## config.mk

```make
export PLATFORM = asap7
export DESIGN_NAME = resize_pipe_flat
export DESIGN_NICKNAME = d
export VERILOG_FILES = /design/src/rtl/resize_pipe_if.sv /design/src/rtl/resize_pipe.sv /design/src/flat_wrapper.sv
export SDC_FILE = /design/constraint.sdc
export NUM_CORES = 1
export LEC_CHECK = 0
export BUFFER_PORTS_ARGS = -buffer_cell BUFx4_ASAP7_75t_R
export CORE_MARGIN = 0.75
export CORE_UTILIZATION = 25
export CORNER = BC
export CTS_CLUSTER_DIAMETER = 30
export DETAILED_ROUTE_END_ITERATION = 16
export MAX_ROUTING_LAYER = M5
export REMOVE_ABC_BUFFERS = 1
export SYNTH_ARGS = -nofsm -noshare
export SYNTH_HDL_FRONTEND = slang
export SYNTH_SLANG_ARGS = --single-unit
```

## constraint.sdc

```tcl
# times in ps, capacitances in fF
create_clock -name clk -period 149 [get_ports clk]
set_input_delay 22.35 -clock clk [delete_from_list [all_inputs] [get_ports clk]]
set_output_delay 22.35 -clock clk [all_outputs]
set_load 0.5 [all_outputs]
```

## src/rtl/resize_pipe_if.sv

```systemverilog
// resize_pipe_if
//   Bundles the sample streams and statistics signals of resize_pipe.
//   Widths are carried as interface parameters. They must match the
//   parameters of the resize_pipe instance that the interface is connected to.
//
//   Signals:
//     in_dat/in_mode/in_valid -> input sample, per-sample mode and valid
//     in_ready                <- block can take an input sample this cycle
//     out_dat/out_sat         <- resized sample and its saturation flag
//     out_valid               <- output sample valid
//     out_ready               -> downstream takes the output sample
//     sat_cnt                 <- sticky count of saturated outputs taken
//     sat_cnt_clr             -> synchronous clear of sat_cnt
//
//   Modports:
//     slave  : the converter's view (resize_pipe)
//     master : the view of whatever feeds and drains the converter
interface resize_pipe_if #(
  parameter int WID_IN  = 18,
  parameter int WID_OUT = 24,
  parameter int CNT_WID = 16
) ();

  logic [WID_IN-1:0]  in_dat;
  logic [1:0]         in_mode;
  logic               in_valid;
  logic               in_ready;
  logic [WID_OUT-1:0] out_dat;
  logic               out_sat;
  logic               out_valid;
  logic               out_ready;
  logic [CNT_WID-1:0] sat_cnt;
  logic               sat_cnt_clr;

  modport slave (
    input  in_dat, in_mode, in_valid, out_ready, sat_cnt_clr,
    output in_ready, out_dat, out_sat, out_valid, sat_cnt
  );

  modport master (
    output in_dat, in_mode, in_valid, out_ready, sat_cnt_clr,
    input  in_ready, out_dat, out_sat, out_valid, sat_cnt
  );

endinterface

```

## src/rtl/resize_pipe.sv

```systemverilog
// resize_pipe
//   Two-stage pipelined width converter for control-loop samples.
//   It converts WID_IN-bit samples to WID_OUT-bit samples after a fixed right
//   shift of SHIFT bits. Each sample carries its own mode:
//     00 signed saturate, 01 unsigned saturate, 10 signed wrap, 11 as 00.
//   Stage 1 registers the shifted sample and its mode. Stage 2 registers the
//   resized result. A valid/ready handshake gives one sample per cycle, and a
//   saturating counter records how many flagged outputs were taken.
//
//   Ports:
//     clk  : system clock
//     rst  : asynchronous reset, active high; drops all in-flight samples
//     bus  : resize_pipe_if slave modport (streams and sat statistics)
module resize_pipe #(
  parameter int WID_IN  = 18,
  parameter int WID_OUT = 24,
  parameter int SHIFT   = 0,
  parameter int CNT_WID = 16
) (
  input  logic          clk,
  input  logic          rst,
  resize_pipe_if.slave  bus
);

  // Width left after the shift. Both the arithmetic and the logical shift,
  // truncated to W bits, are just the top W bits of the input. The only
  // difference is how those bits are read (signed or unsigned). Dropping the
  // low bits is the floor (toward -inf) rounding.
  localparam int W = WID_IN - SHIFT;

  typedef logic [WID_OUT-1:0] out_t;

  logic               s1_valid;
  logic [W-1:0]       s1_v;
  logic [1:0]         s1_mode;
  logic               s1_en;
  logic               s2_en;
  logic               mode_uns;
  out_t               res_dat;
  logic               res_sat;
  logic               out_valid_q;
  out_t               out_dat_q;
  logic               out_sat_q;
  logic [CNT_WID-1:0] sat_cnt_q;

  // Stage 2 moves when it is empty or its sample is being taken. Stage 1
  // moves when it is empty or stage 2 moves. in_ready therefore depends
  // combinationally on out_ready.
  assign s2_en        = !out_valid_q || bus.out_ready;
  assign s1_en        = !s1_valid || s2_en;
  assign bus.in_ready = s1_en;

  assign bus.out_valid = out_valid_q;
  assign bus.out_dat   = out_dat_q;
  assign bus.out_sat   = out_sat_q;
  assign bus.sat_cnt   = sat_cnt_q;

  // Stage 1 holds the already-shifted sample together with its mode, so that
  // a mode change applies exactly to the sample it came with.
  always_ff @(posedge clk or posedge rst) begin
    if (rst) begin
      s1_valid <= 1'b0;
      s1_v     <= '0;
      s1_mode  <= 2'b00;
    end else if (s1_en) begin
      s1_valid <= bus.in_valid;
      if (bus.in_valid) begin
        s1_v    <= bus.in_dat[WID_IN-1:SHIFT];
        s1_mode <= bus.in_mode;
      end
    end
  end

  // Mode 11 is not decoded here, so it falls through to signed saturate.
  assign mode_uns = (s1_mode == 2'b01);

  generate
    if (WID_OUT >= W) begin : g_widen
      // Every shifted value fits the output. Signed modes sign-extend, the
      // unsigned mode zero-extends, and nothing is flagged.
      always_comb begin
        res_sat = 1'b0;
        if (mode_uns) begin
          res_dat = out_t'(s1_v);
        end else begin
          res_dat = out_t'($signed(s1_v));
        end
      end
    end else begin : g_narrow
      localparam out_t S_MAX = {1'b0, {(WID_OUT-1){1'b1}}};
      localparam out_t S_MIN = {1'b1, {(WID_OUT-1){1'b0}}};

      logic mode_wrap;
      logic sign_ok;
      logic uns_over;

      assign mode_wrap = (s1_mode == 2'b10);
      // A signed value fits when every bit above the output sign bit equals
      // that sign bit.
      assign sign_ok   = (&s1_v[W-1:WID_OUT-1]) | ~(|s1_v[W-1:WID_OUT-1]);
      // An unsigned value overflows when any bit above the output MSB is set.
      assign uns_over  = |s1_v[W-1:WID_OUT];

      // The default is plain truncation. Wrap mode keeps it and only raises
      // the flag. The saturating modes replace it with the nearest bound.
      always_comb begin
        res_dat = s1_v[WID_OUT-1:0];
        res_sat = 1'b0;
        if (mode_uns) begin
          if (uns_over) begin
            res_dat = '1;
            res_sat = 1'b1;
          end
        end else if (mode_wrap) begin
          res_sat = !sign_ok;
        end else if (!sign_ok) begin
          res_dat = s1_v[W-1] ? S_MIN : S_MAX;
          res_sat = 1'b1;
        end
      end
    end
  endgenerate

  // Stage 2 is the output register. While downstream stalls it holds its
  // sample, so out_dat/out_sat stay stable. The data registers load only
  // with a real sample, which keeps them at zero after reset until the
  // first sample arrives.
  always_ff @(posedge clk or posedge rst) begin
    if (rst) begin
      out_valid_q <= 1'b0;
      out_dat_q   <= '0;
      out_sat_q   <= 1'b0;
    end else if (s2_en) begin
      out_valid_q <= s1_valid;
      if (s1_valid) begin
        out_dat_q <= res_dat;
        out_sat_q <= res_sat;
      end
    end
  end

  // The counter counts flagged samples only when downstream actually takes
  // them. It sticks at all-ones instead of wrapping. A clear wins over an
  // increment in the same cycle.
  always_ff @(posedge clk or posedge rst) begin
    if (rst) begin
      sat_cnt_q <= '0;
    end else if (bus.sat_cnt_clr) begin
      sat_cnt_q <= '0;
    end else if (out_valid_q && bus.out_ready && out_sat_q && !(&sat_cnt_q)) begin
      sat_cnt_q <= sat_cnt_q + 1'b1;
    end
  end

endmodule
```

## src/flat_wrapper.sv

```systemverilog
// flat-port wrapper written by rule: the top's interface ports become plain ports
module resize_pipe_flat 
#(
  parameter int WID_IN  = 18,
  parameter int WID_OUT = 24,
  parameter int SHIFT   = 0,
  parameter int CNT_WID = 16
)
  (clk, rst, bus_in_dat, bus_in_mode, bus_in_valid, bus_out_ready, bus_sat_cnt_clr, bus_in_ready, bus_out_dat, bus_out_sat, bus_out_valid, bus_sat_cnt);
  resize_pipe_if #(.WID_IN(WID_IN), .WID_OUT(WID_OUT), .CNT_WID(CNT_WID)) bus_i ();
  input  logic clk;
  input  logic rst;
  input wire logic [$bits(bus_i.in_dat)-1:0] bus_in_dat;
  input wire logic [$bits(bus_i.in_mode)-1:0] bus_in_mode;
  input wire logic [$bits(bus_i.in_valid)-1:0] bus_in_valid;
  input wire logic [$bits(bus_i.out_ready)-1:0] bus_out_ready;
  input wire logic [$bits(bus_i.sat_cnt_clr)-1:0] bus_sat_cnt_clr;
  output wire logic [$bits(bus_i.in_ready)-1:0] bus_in_ready;
  output wire logic [$bits(bus_i.out_dat)-1:0] bus_out_dat;
  output wire logic [$bits(bus_i.out_sat)-1:0] bus_out_sat;
  output wire logic [$bits(bus_i.out_valid)-1:0] bus_out_valid;
  output wire logic [$bits(bus_i.sat_cnt)-1:0] bus_sat_cnt;
  assign bus_i.in_dat = bus_in_dat;
  assign bus_i.in_mode = bus_in_mode;
  assign bus_i.in_valid = bus_in_valid;
  assign bus_i.out_ready = bus_out_ready;
  assign bus_i.sat_cnt_clr = bus_sat_cnt_clr;
  assign bus_in_ready = bus_i.in_ready;
  assign bus_out_dat = bus_i.out_dat;
  assign bus_out_sat = bus_i.out_sat;
  assign bus_out_valid = bus_i.out_valid;
  assign bus_sat_cnt = bus_i.sat_cnt;
  resize_pipe #(.WID_IN(WID_IN), .WID_OUT(WID_OUT), .SHIFT(SHIFT), .CNT_WID(CNT_WID)) u_core (.clk(clk), .rst(rst), .bus(bus_i));
endmodule
```

== Word-level counts from Yosys, hierarchy flattened ==
Cells that the tools add are included.
Word-level totals
  register bits: 62
  bits of input ports: 25
  output and inout bits: 43
  logic and storage cells: 15
Cells by class
  equal/unequal tests: 1
  mux-type cells: 2
  reductions and logical operators: 6
Operator list (number)
  $mux 24: 1
  $mux 16: 1
  $reduce_and 2->1: 2
  $eq 2x1->1 const B: 1
  $logic_not 1->1: 2
  $logic_or 1x1->1: 2

== Logic depth before layout (Yosys ltp) ==
Gate-level depths: netlist of the first run.
  depth in word-level cells: 4
  gate-level depth with buffers: 4
  mapped depth without buffers: 3

== Worst setup path after synthesis of the first run ==
No wires, ideal clock.
  path type: flip-flop to flip-flop
  start point: reg u_core.s1_valid
  end point: reg u_core.s1_mode[0]
  setup time: 14.6 ps
  arrival time: 133.1 ps
  required time: 134.4 ps
  setup slack: 1.3 ps
  stages on the path, launching flop included: 5
  buffers on the path: 1
  clock period less this slack: 147.7 ps
  cells stage by stage: DFFASRHQNx1 > OA31x2 > BUFx2 > OR2x2 > OA21x2
On the way
  cells in the longest elaborated chain, start to end: 3
Ends and longest elaborated chain
  start: declaration: line resize_pipe.sv:33  | logic s1_valid;
  start signal: assignment: line resize_pipe.sv:66  | s1_valid <= bus.in_valid;
  $logic_not 1->1: line resize_pipe.sv:50  | assign s1_en = !s1_valid || s2_en;
  $logic_or 1x1->1: line resize_pipe.sv:50
  $reduce_and 2->1 (no line)
  end signal: assignment: line resize_pipe.sv:69  | s1_mode <= bus.in_mode;
  end: declaration: line resize_pipe.sv:35  | logic [1:0] s1_mode;
Every way passes these cells.
A chain may end at the register's enable or synchronous reset.

== Final worst setup path of the first run ==
  start point: reg u_core.out_valid_q (netlist: u_core.bus.out_valid)
  end point: reg u_core.out_dat_q[1] (netlist: u_core.bus.out_dat[1])
On the way
  cells in the longest elaborated chain, start to end: 3
Ends and longest elaborated chain
  start: declaration: line resize_pipe.sv:41  | logic out_valid_q;
  start signal: assignment: line resize_pipe.sv:134  | out_valid_q <= s1_valid;
  $logic_not 1->1: line resize_pipe.sv:49  | assign s2_en = !out_valid_q || bus.out_ready;
  $logic_or 1x1->1: line resize_pipe.sv:49
  $reduce_and 2->1 (no line)
  end signal: assignment: line resize_pipe.sv:136  | out_dat_q <= res_dat;
  end: declaration: line resize_pipe.sv:42  | out_t out_dat_q;
Every way passes these cells.

==> results of run 1 <==
repair_timing:
| action | 4_1_cts | 5_1_grt |
|---|---|---|
| pin swaps | 20 | 0 |
| endpoints found under the hold margin | 18 | 3 |
| hold buffers | 18 | 3 |
| setup endpoints to repair | 22 | 47 |
| gates resized for setup | 3 | 11 |
| cloned | 0 | 3 |
| setup buffers | 4 | 0 |
sequential cells by signal, summed over array words and instances, names as in the netlist:
register	flops
u_core.s1_v	18
u_core.bus.out_valid	1
u_core.s1_valid	1
u_core.s1_mode	2
u_core.bus.out_dat	19
logic make-up after synthesis:
group,after synthesis
buf+inv,73
compound gates,43
simple gates,43
flops,41
other cells,2
report_power, final:
group	total (mW)	internal (mW)	switching [mW]
Sequential	0.480	0.459	0.0209
Clock	0.216	0.0843	0.132
Combinational	0.397	0.247	0.150
per-layer routing:
metal	vias up	routed length (um)	GRT usage, %
M7	-	0	-
M6	0	0	-
M5	0	30	1.950
M4	39	36	1.909
M3	91	283	9.938
M2	1046	221	8.985
M1	771	-	-
layout make-up:
type / instances / share of cell area, %
clock buffer: 7 / 1.533
tie: 58 / 6.353
inverter: 42 / 4.637
sequential: 41 / 38.92
tap: 78 / 5.696
timing repair buffer: 84 / 21.21
multi-input combinational: 87 / 21.65
synth_stat cells:
master,number,area [sq um]
TIELOx1,1,0.04374
TIEHIx1,1,0.04374
OR3x2,1,0.1021
OA31x2,1,0.2187
NAND2x2,1,0.1458
OR3x1,18,1.575
DFFASRHQNx1,41,15.54
BUFx6f,2,0.2916
OA21x2,40,4.082
OR2x2,21,1.837
INVx1,42,1.837
BUFx2,29,2.114
AO21x1,2,0.1750
NOR2x2,2,0.2916
critical path, delay by kind of cell, from the launching register on:
| kind | cells | cell delay (ps) |
|---|---|---|
| AND/OR/NAND/NOR | 2 | 25 |
| buffers and inverters | 3 | 52 |
| AO/OA/AOI/OAI | 1 | 16 |
| flip-flops | 1 | 47 |
metrics by stage:
| stage | worst slack (ps) | cells | TNS (ps) | area [sq um] | hold slack, ps |
|---|---|---|---|---|---|
| after floorplan | -43.48 | 227 | -1109 | 28.34 | 23.66 |
| final | -5.632 | 397 | -100.7 | 39.93 | 5.205 |
| after global placement | -4.245 | 362 | -73.30 | 36.67 | 43.56 |
| after global routing | -10.52 | 397 | -318.5 | 39.93 | 1.391 |
| after detailed placement | -6.222 | 362 | -110.6 | 36.67 | 44.20 |
| after CTS | -8.305 | 391 | -193.1 | 39.02 | 0.1296 |
worst max-delay path by stage:
stage | startpoint | to | slack, ps | cells past startpoint
after floorplan | u_core.s1_valid | u_core.s1_mode[0] | -43 | 3
after global placement | u_core.bus.out_valid | u_core.s1_v[2] | -4 | 3
after detailed placement | u_core.bus.out_valid | u_core.s1_v[12] | -6 | 3
after CTS | u_core.bus.out_valid | u_core.s1_v[12] | -8 | 4
after global routing | u_core.s1_valid | bus_in_ready | -11 | 2
final | u_core.bus.out_valid | u_core.bus.out_dat[1] | -6 | 6
==> impl_metrics.yaml, run 1 <==
status:
  status: "complete, but fails checks"
  failed_checks: "negative setup slack"
synth:
  synth-simple-area-share_pct: 13.96
  synth.avg_cell_area_sq_um: 0.1401
  synth_comb_area_leader: "compound AO/OA/AOI/OAI gates"
  yosys_warnings: 1
  synth_area_sq_um: 28.30
  yosys.cell_types.count: 14
  synthAdderAreaFrac_pct: 0
  synth-compound-area-share_pct: 15.82
  seq_area_frac_synth_pct: 54.92
  ys_ff_latch: 41
  postSynthCellCount: 202
  synth-xor-area-share_pct: 0
finish:
  multi_input_area_sq_um: 8.646
  antenna_cells: 0
  syn_to_final_growth_pct: 41.11
  fin_util_pct: 35.83
  fill_cells: 566
  seqCellArea_sq_um: 15.54
  num-nets-final: 344
  final_cell_mix: "BUFx4, INVx1, DFFASRHQNx1, TIEHIx1, OA21x2"
  final_common_cell: "BUFx4"
  drive_above_1_share_pct: 49.84
critical_path:
  path_common_cell: "BUFx6f"
  critical_path_class: "reg2reg"
  reg2reg_to: "u_core.bus.out_dat[1]"
  critPathLaunchType: "flip-flop"
  r2r-start: "u_core.bus.out_valid"
  endpoint_kind: "flip-flop"
  reg2reg_slack_ps: -6
  slowest_delay_ps: 47
  crit_chain: "BUFx3, BUFx6f, NOR2x2, BUFx6f, OR3x1, OA21x2"
  cp.arrival_ps: 181
  crit_fanout: 10
  required_ps: 176
  r2r_cells: 6
  worst_path_max_delay_cell: "DFFASRHQNx1"
sta:
  finalMaxSlewViolations: 0
  final.min_clock_period_ps: 154.6
  finalCritPeriodShare_pct: 103.8
  finalSetupViolCount: 37
  fin_ws_ps: -5.632
  relSlewSlack_pct: 82.75
  skew_ps: 2.762
  max_freq_mhz: 6467
  finalHoldViolations: 0
  worstMarginPinSlew_ps: 55.20
  rsz0062_at_grt: "yes"
power:
  p_per_area_mw_per_mm2: 27390
  p_total_mw: 1.094
  power_leakage_nw: 20.42
  ir_drop_mv: 6.801
die:
  rows: 39
  initial_core_util_pct: 25.39
  die_w_um: 12.14
  dieArea_sq_um: 147.4
  core_area_sq_um: 111.5
  die_h_um: 12.14
  boundaryPins: 68
routing:
  drt_wl_total_um: 571
  dr.first_iter.drc_count: 40
  dr.pass1.iters: 2
  drc_errors: 0
  final_antenna_net_count: 0
  vias_per_cell: 4.904
  vias: 1947
  wl_per_cell_um: 1.438
cts:
  clock_latency_ps: 38
  ctsLongestPathBuffers: 2
  clk_pin_slew_ps: 27
  clock-root-buffer: "BUFx2"
  htreeDepth: 2
  clock-sinks: 41
  cts_buffers: 5
  tritoncts: "done"
global_routing:
  grt.overflow.total: 0
  grt_pass1_wl_um: 877
  grtUsageTotal_pct: 6.085
  grt_max_degree: 42
  grt_pass1_vias: 1957
job:
  max-cap-violations: 0
worst_hold_path:
  min_path_type: "in2async"
placed_design:
  port_buffers: 49
  gp_congestion: 0.5372
  hpwlAfterDp_um: 382.5
Power figures use the tool's default switching activity.
==> run 2, diff against run 1 <==
ABC_AREA = 1   (was default)
==> run 2 against run 1 <==
The flow still finishes with violations (negative setup slack). Clock skew down 0.099 ps. Area after synthesis up 8.8%. Wire length down 6.0%. Final area up 11%. Non-clock buffer count up 12. Worst hold slack worse by 3.2 ps. Final cell count up 8.8%. Combinational power about the same. Via count up 8.4%. Critical path type unchanged. Largest power group unchanged. Register-to-register slack worse by 6 ps. Synthesized cell count up 11%.
==> impl_metrics.yaml, run 2 <==
status:
  status: "complete, but fails checks"
  failed_checks: "negative setup slack"
sta:
  finalCritPeriodShare_pct: 107.6
  rsz0062_at_grt: "yes"
  fin_ws_ps: -11.40
  relSlewSlack_pct: 78.69
  finalMaxSlewViolations: 0
  finalSetupViolCount: 41
  finalHoldViolations: 0
  worstMarginPinSlew_ps: 68.20
  max_freq_mhz: 6235
  skew_ps: 2.663
  final.min_clock_period_ps: 160.4
die:
  rows: 40
  initial_core_util_pct: 25.74
  core_area_sq_um: 119.6
  die_h_um: 12.60
  boundaryPins: 68
  dieArea_sq_um: 158.6
  die_w_um: 12.60
global_routing:
  grt_pass1_vias: 2094
  grt_max_degree: 25
  grt_pass1_wl_um: 919
  grt.overflow.total: 0
  grtUsageTotal_pct: 5.666
critical_path:
  slowest_delay_ps: 47
  crit_fanout: 7
  endpoint_kind: "flip-flop"
  cp_num_buf_inv: 3
  path_common_cell: "BUFx6f"
  cp.arrival_ps: 190
  path_delay_family: "buffers and inverters"
  required_ps: 178
  crit_chain: "BUFx3, BUFx6f, NOR2x2, AOI21x1, BUFx6f, NAND2x2, NAND2x1"
  cp-startpoint: "u_core.bus.out_valid"
  r2r-start: "u_core.bus.out_valid"
  critical_path_class: "reg2reg"
  worst_path_max_delay_cell: "DFFASRHQNx1"
  critPathLaunchType: "flip-flop"
routing:
  final_antenna_net_count: 0
  vias_per_cell: 4.887
  vias: 2111
  drc_errors: 0
  dr.pass1.iters: 3
  dr.first_iter.drc_count: 36
  wl_per_cell_um: 1.243
  drt_wl_total_um: 537
finish:
  antenna_cells: 0
  num-nets-final: 376
  fin_util_pct: 37.06
  syn_to_final_growth_pct: 43.96
  final_common_cell: "BUFx4"
  largest_register_ffs: 19
  final_cell_mix: "BUFx4, NAND2x1"
  drive_above_1_share_pct: 35.23
power:
  p_per_area_mw_per_mm2: 25390
  ir_drop_mv: 7.266
  power_leakage_nw: 21.24
  p_total_mw: 1.125
synth:
  synth_area_sq_um: 30.78
  synth.area.top_cells: "DFFASRHQNx1, NAND2x1, OAI21x1"
  synthArstFlopShare_pct: 100.0
  yosys_warnings: 1
  synth_common_cells: "NAND2x1, INVx1, DFFASRHQNx1, OAI21x1, BUFx2"
  ys_ff_latch: 41
  synth.avg_cell_area_sq_um: 0.1374
  yosysMostFrequentCell: "NAND2x1"
  postSynthCellCount: 224
  yosys.cell_types.count: 15
  yosys.area.top_type: "DFFASRHQNx1"
  synth_ff_type: "DFFASRHQNx1"
  synth_top_cell_area_share_pct: 50.50
  seq_area_frac_synth_pct: 50.50
job:
  max-cap-violations: 0
cts:
  tritoncts: "done"
  htreeDepth: 2
  clk_pin_slew_ps: 19
  clock-root-buffer: "BUFx4"
  cts_buffers: 5
  clock_latency_ps: 42
  ctsLongestPathBuffers: 2
  clock-sinks: 41
worst_hold_path:
  min_path_type: "in2reg"
  hold_path_startpoint: "bus_out_ready"
placed_design:
  hpwlAfterDp_um: 405.5
  gp_congestion: 0.5107
  dp_slack_ps: 2.504
  port_buffers: 49
[run 2: cell count changes in the layout (fill, tap and decap cells not counted), moves of 2 or more]
cell / delta
NAND2x1: +43
OAI21x1: +41
OA21x2: -40
OR2x2: -21
OR3x1: -18
NAND2x2: +14
BUFx3: +12
BUFx4f: +6
BUFx2: -5
INVx3: +3
BUFx4: -2
OA31x2: -2
[run 2: through the flow]
| stage | hold slack, ps | setup TNS [ps] | instance area (sq um) | instances |
|---|---|---|---|---|
| 3_3_place_gp | 36.81 | 0 | 39.80 | 393 |
| 2_1_floorplan | 18.01 | -1990 | 30.66 | 248 |
| 5_1_grt | 1.055 | -583.4 | 44.31 | 432 |
| 6_report | 2.015 | -384.9 | 44.31 | 432 |
| 4_1_cts | 1.403 | -369.9 | 43.46 | 429 |
| 3_5_place_dp | 37.13 | 0 | 39.80 | 393 |
[run 2: worst min-delay path, cell delays in order]
cell and delay (ps):
BUFx2 10, BUFx4 18, OAI21x1 7
[run 2: final cells by class]
cell class              instances  area [sq um]
clock buffers                   6        0.6853
clock inverters                 2        0.1604
fillers                       627         75.25
inverters                      44         1.997
multi-input cells             105         11.47
flip-flops and latches         41         15.54
well taps                      80         2.333
tie cells                      58         2.537
repair buffers                 96         9.579
[run 2: metal layers]
| layer | global-route usage, % | vias to the layer above | routed length [um] |
|---|---|---|---|
| M1 | - | 833 | - |
| M2 | 9.051 | 1142 | 208 |
| M3 | 9.082 | 96 | 272 |
| M4 | 1.209 | 40 | 30 |
| M5 | 1.888 | 0 | 26 |
| M6 | - | 0 | 0 |
| M7 | - | - | 0 |
[run 2: what timing repair did]
action | CTS | global route
cloned | 0 | 1
endpoints found under the setup margin | 14 | 46
setup buffers | 6 | 2
endpoints found under the hold margin | 22 | 0
resized for setup | 18 | 16
hold buffers | 22 | 0
pin swaps | 14 | 1
[run 2: worst paths after layout]
kind                            slack (ps)  cells past startpoint                      to
worst max-delay path                   -11                      7         u_core.s1_v[14]
worst min-delay path                     2                      3    u_core.bus.out_valid
worst max register to register         -11                      7         u_core.s1_v[14]
worst min register to register          38                      1   u_core.bus.out_dat[4]
max in group asynchronous              121                      3   u_core.bus.out_dat[3]
min in group asynchronous                3                      3  u_core.bus.out_dat[16]
[run 2: power breakdown]
part | switching (mW) | leakage, nW | internal [mW] | total, mW
Clock | 0.144 | 0.647 | 0.118 | 0.262
Combinational | 0.194 | 15.9 | 0.205 | 0.399
Sequential | 0.0413 | 4.69 | 0.422 | 0.464
[run 2: kinds of logic after synthesis]
family                 count (synthesis)  synth area share, %
buffers and inverters                 76                14.59
and+or+nand+nor                       62                18.43
AOI/OAI and AO/OA                     43                16.20
DFF                                   41                50.50
other                                  2               0.2842
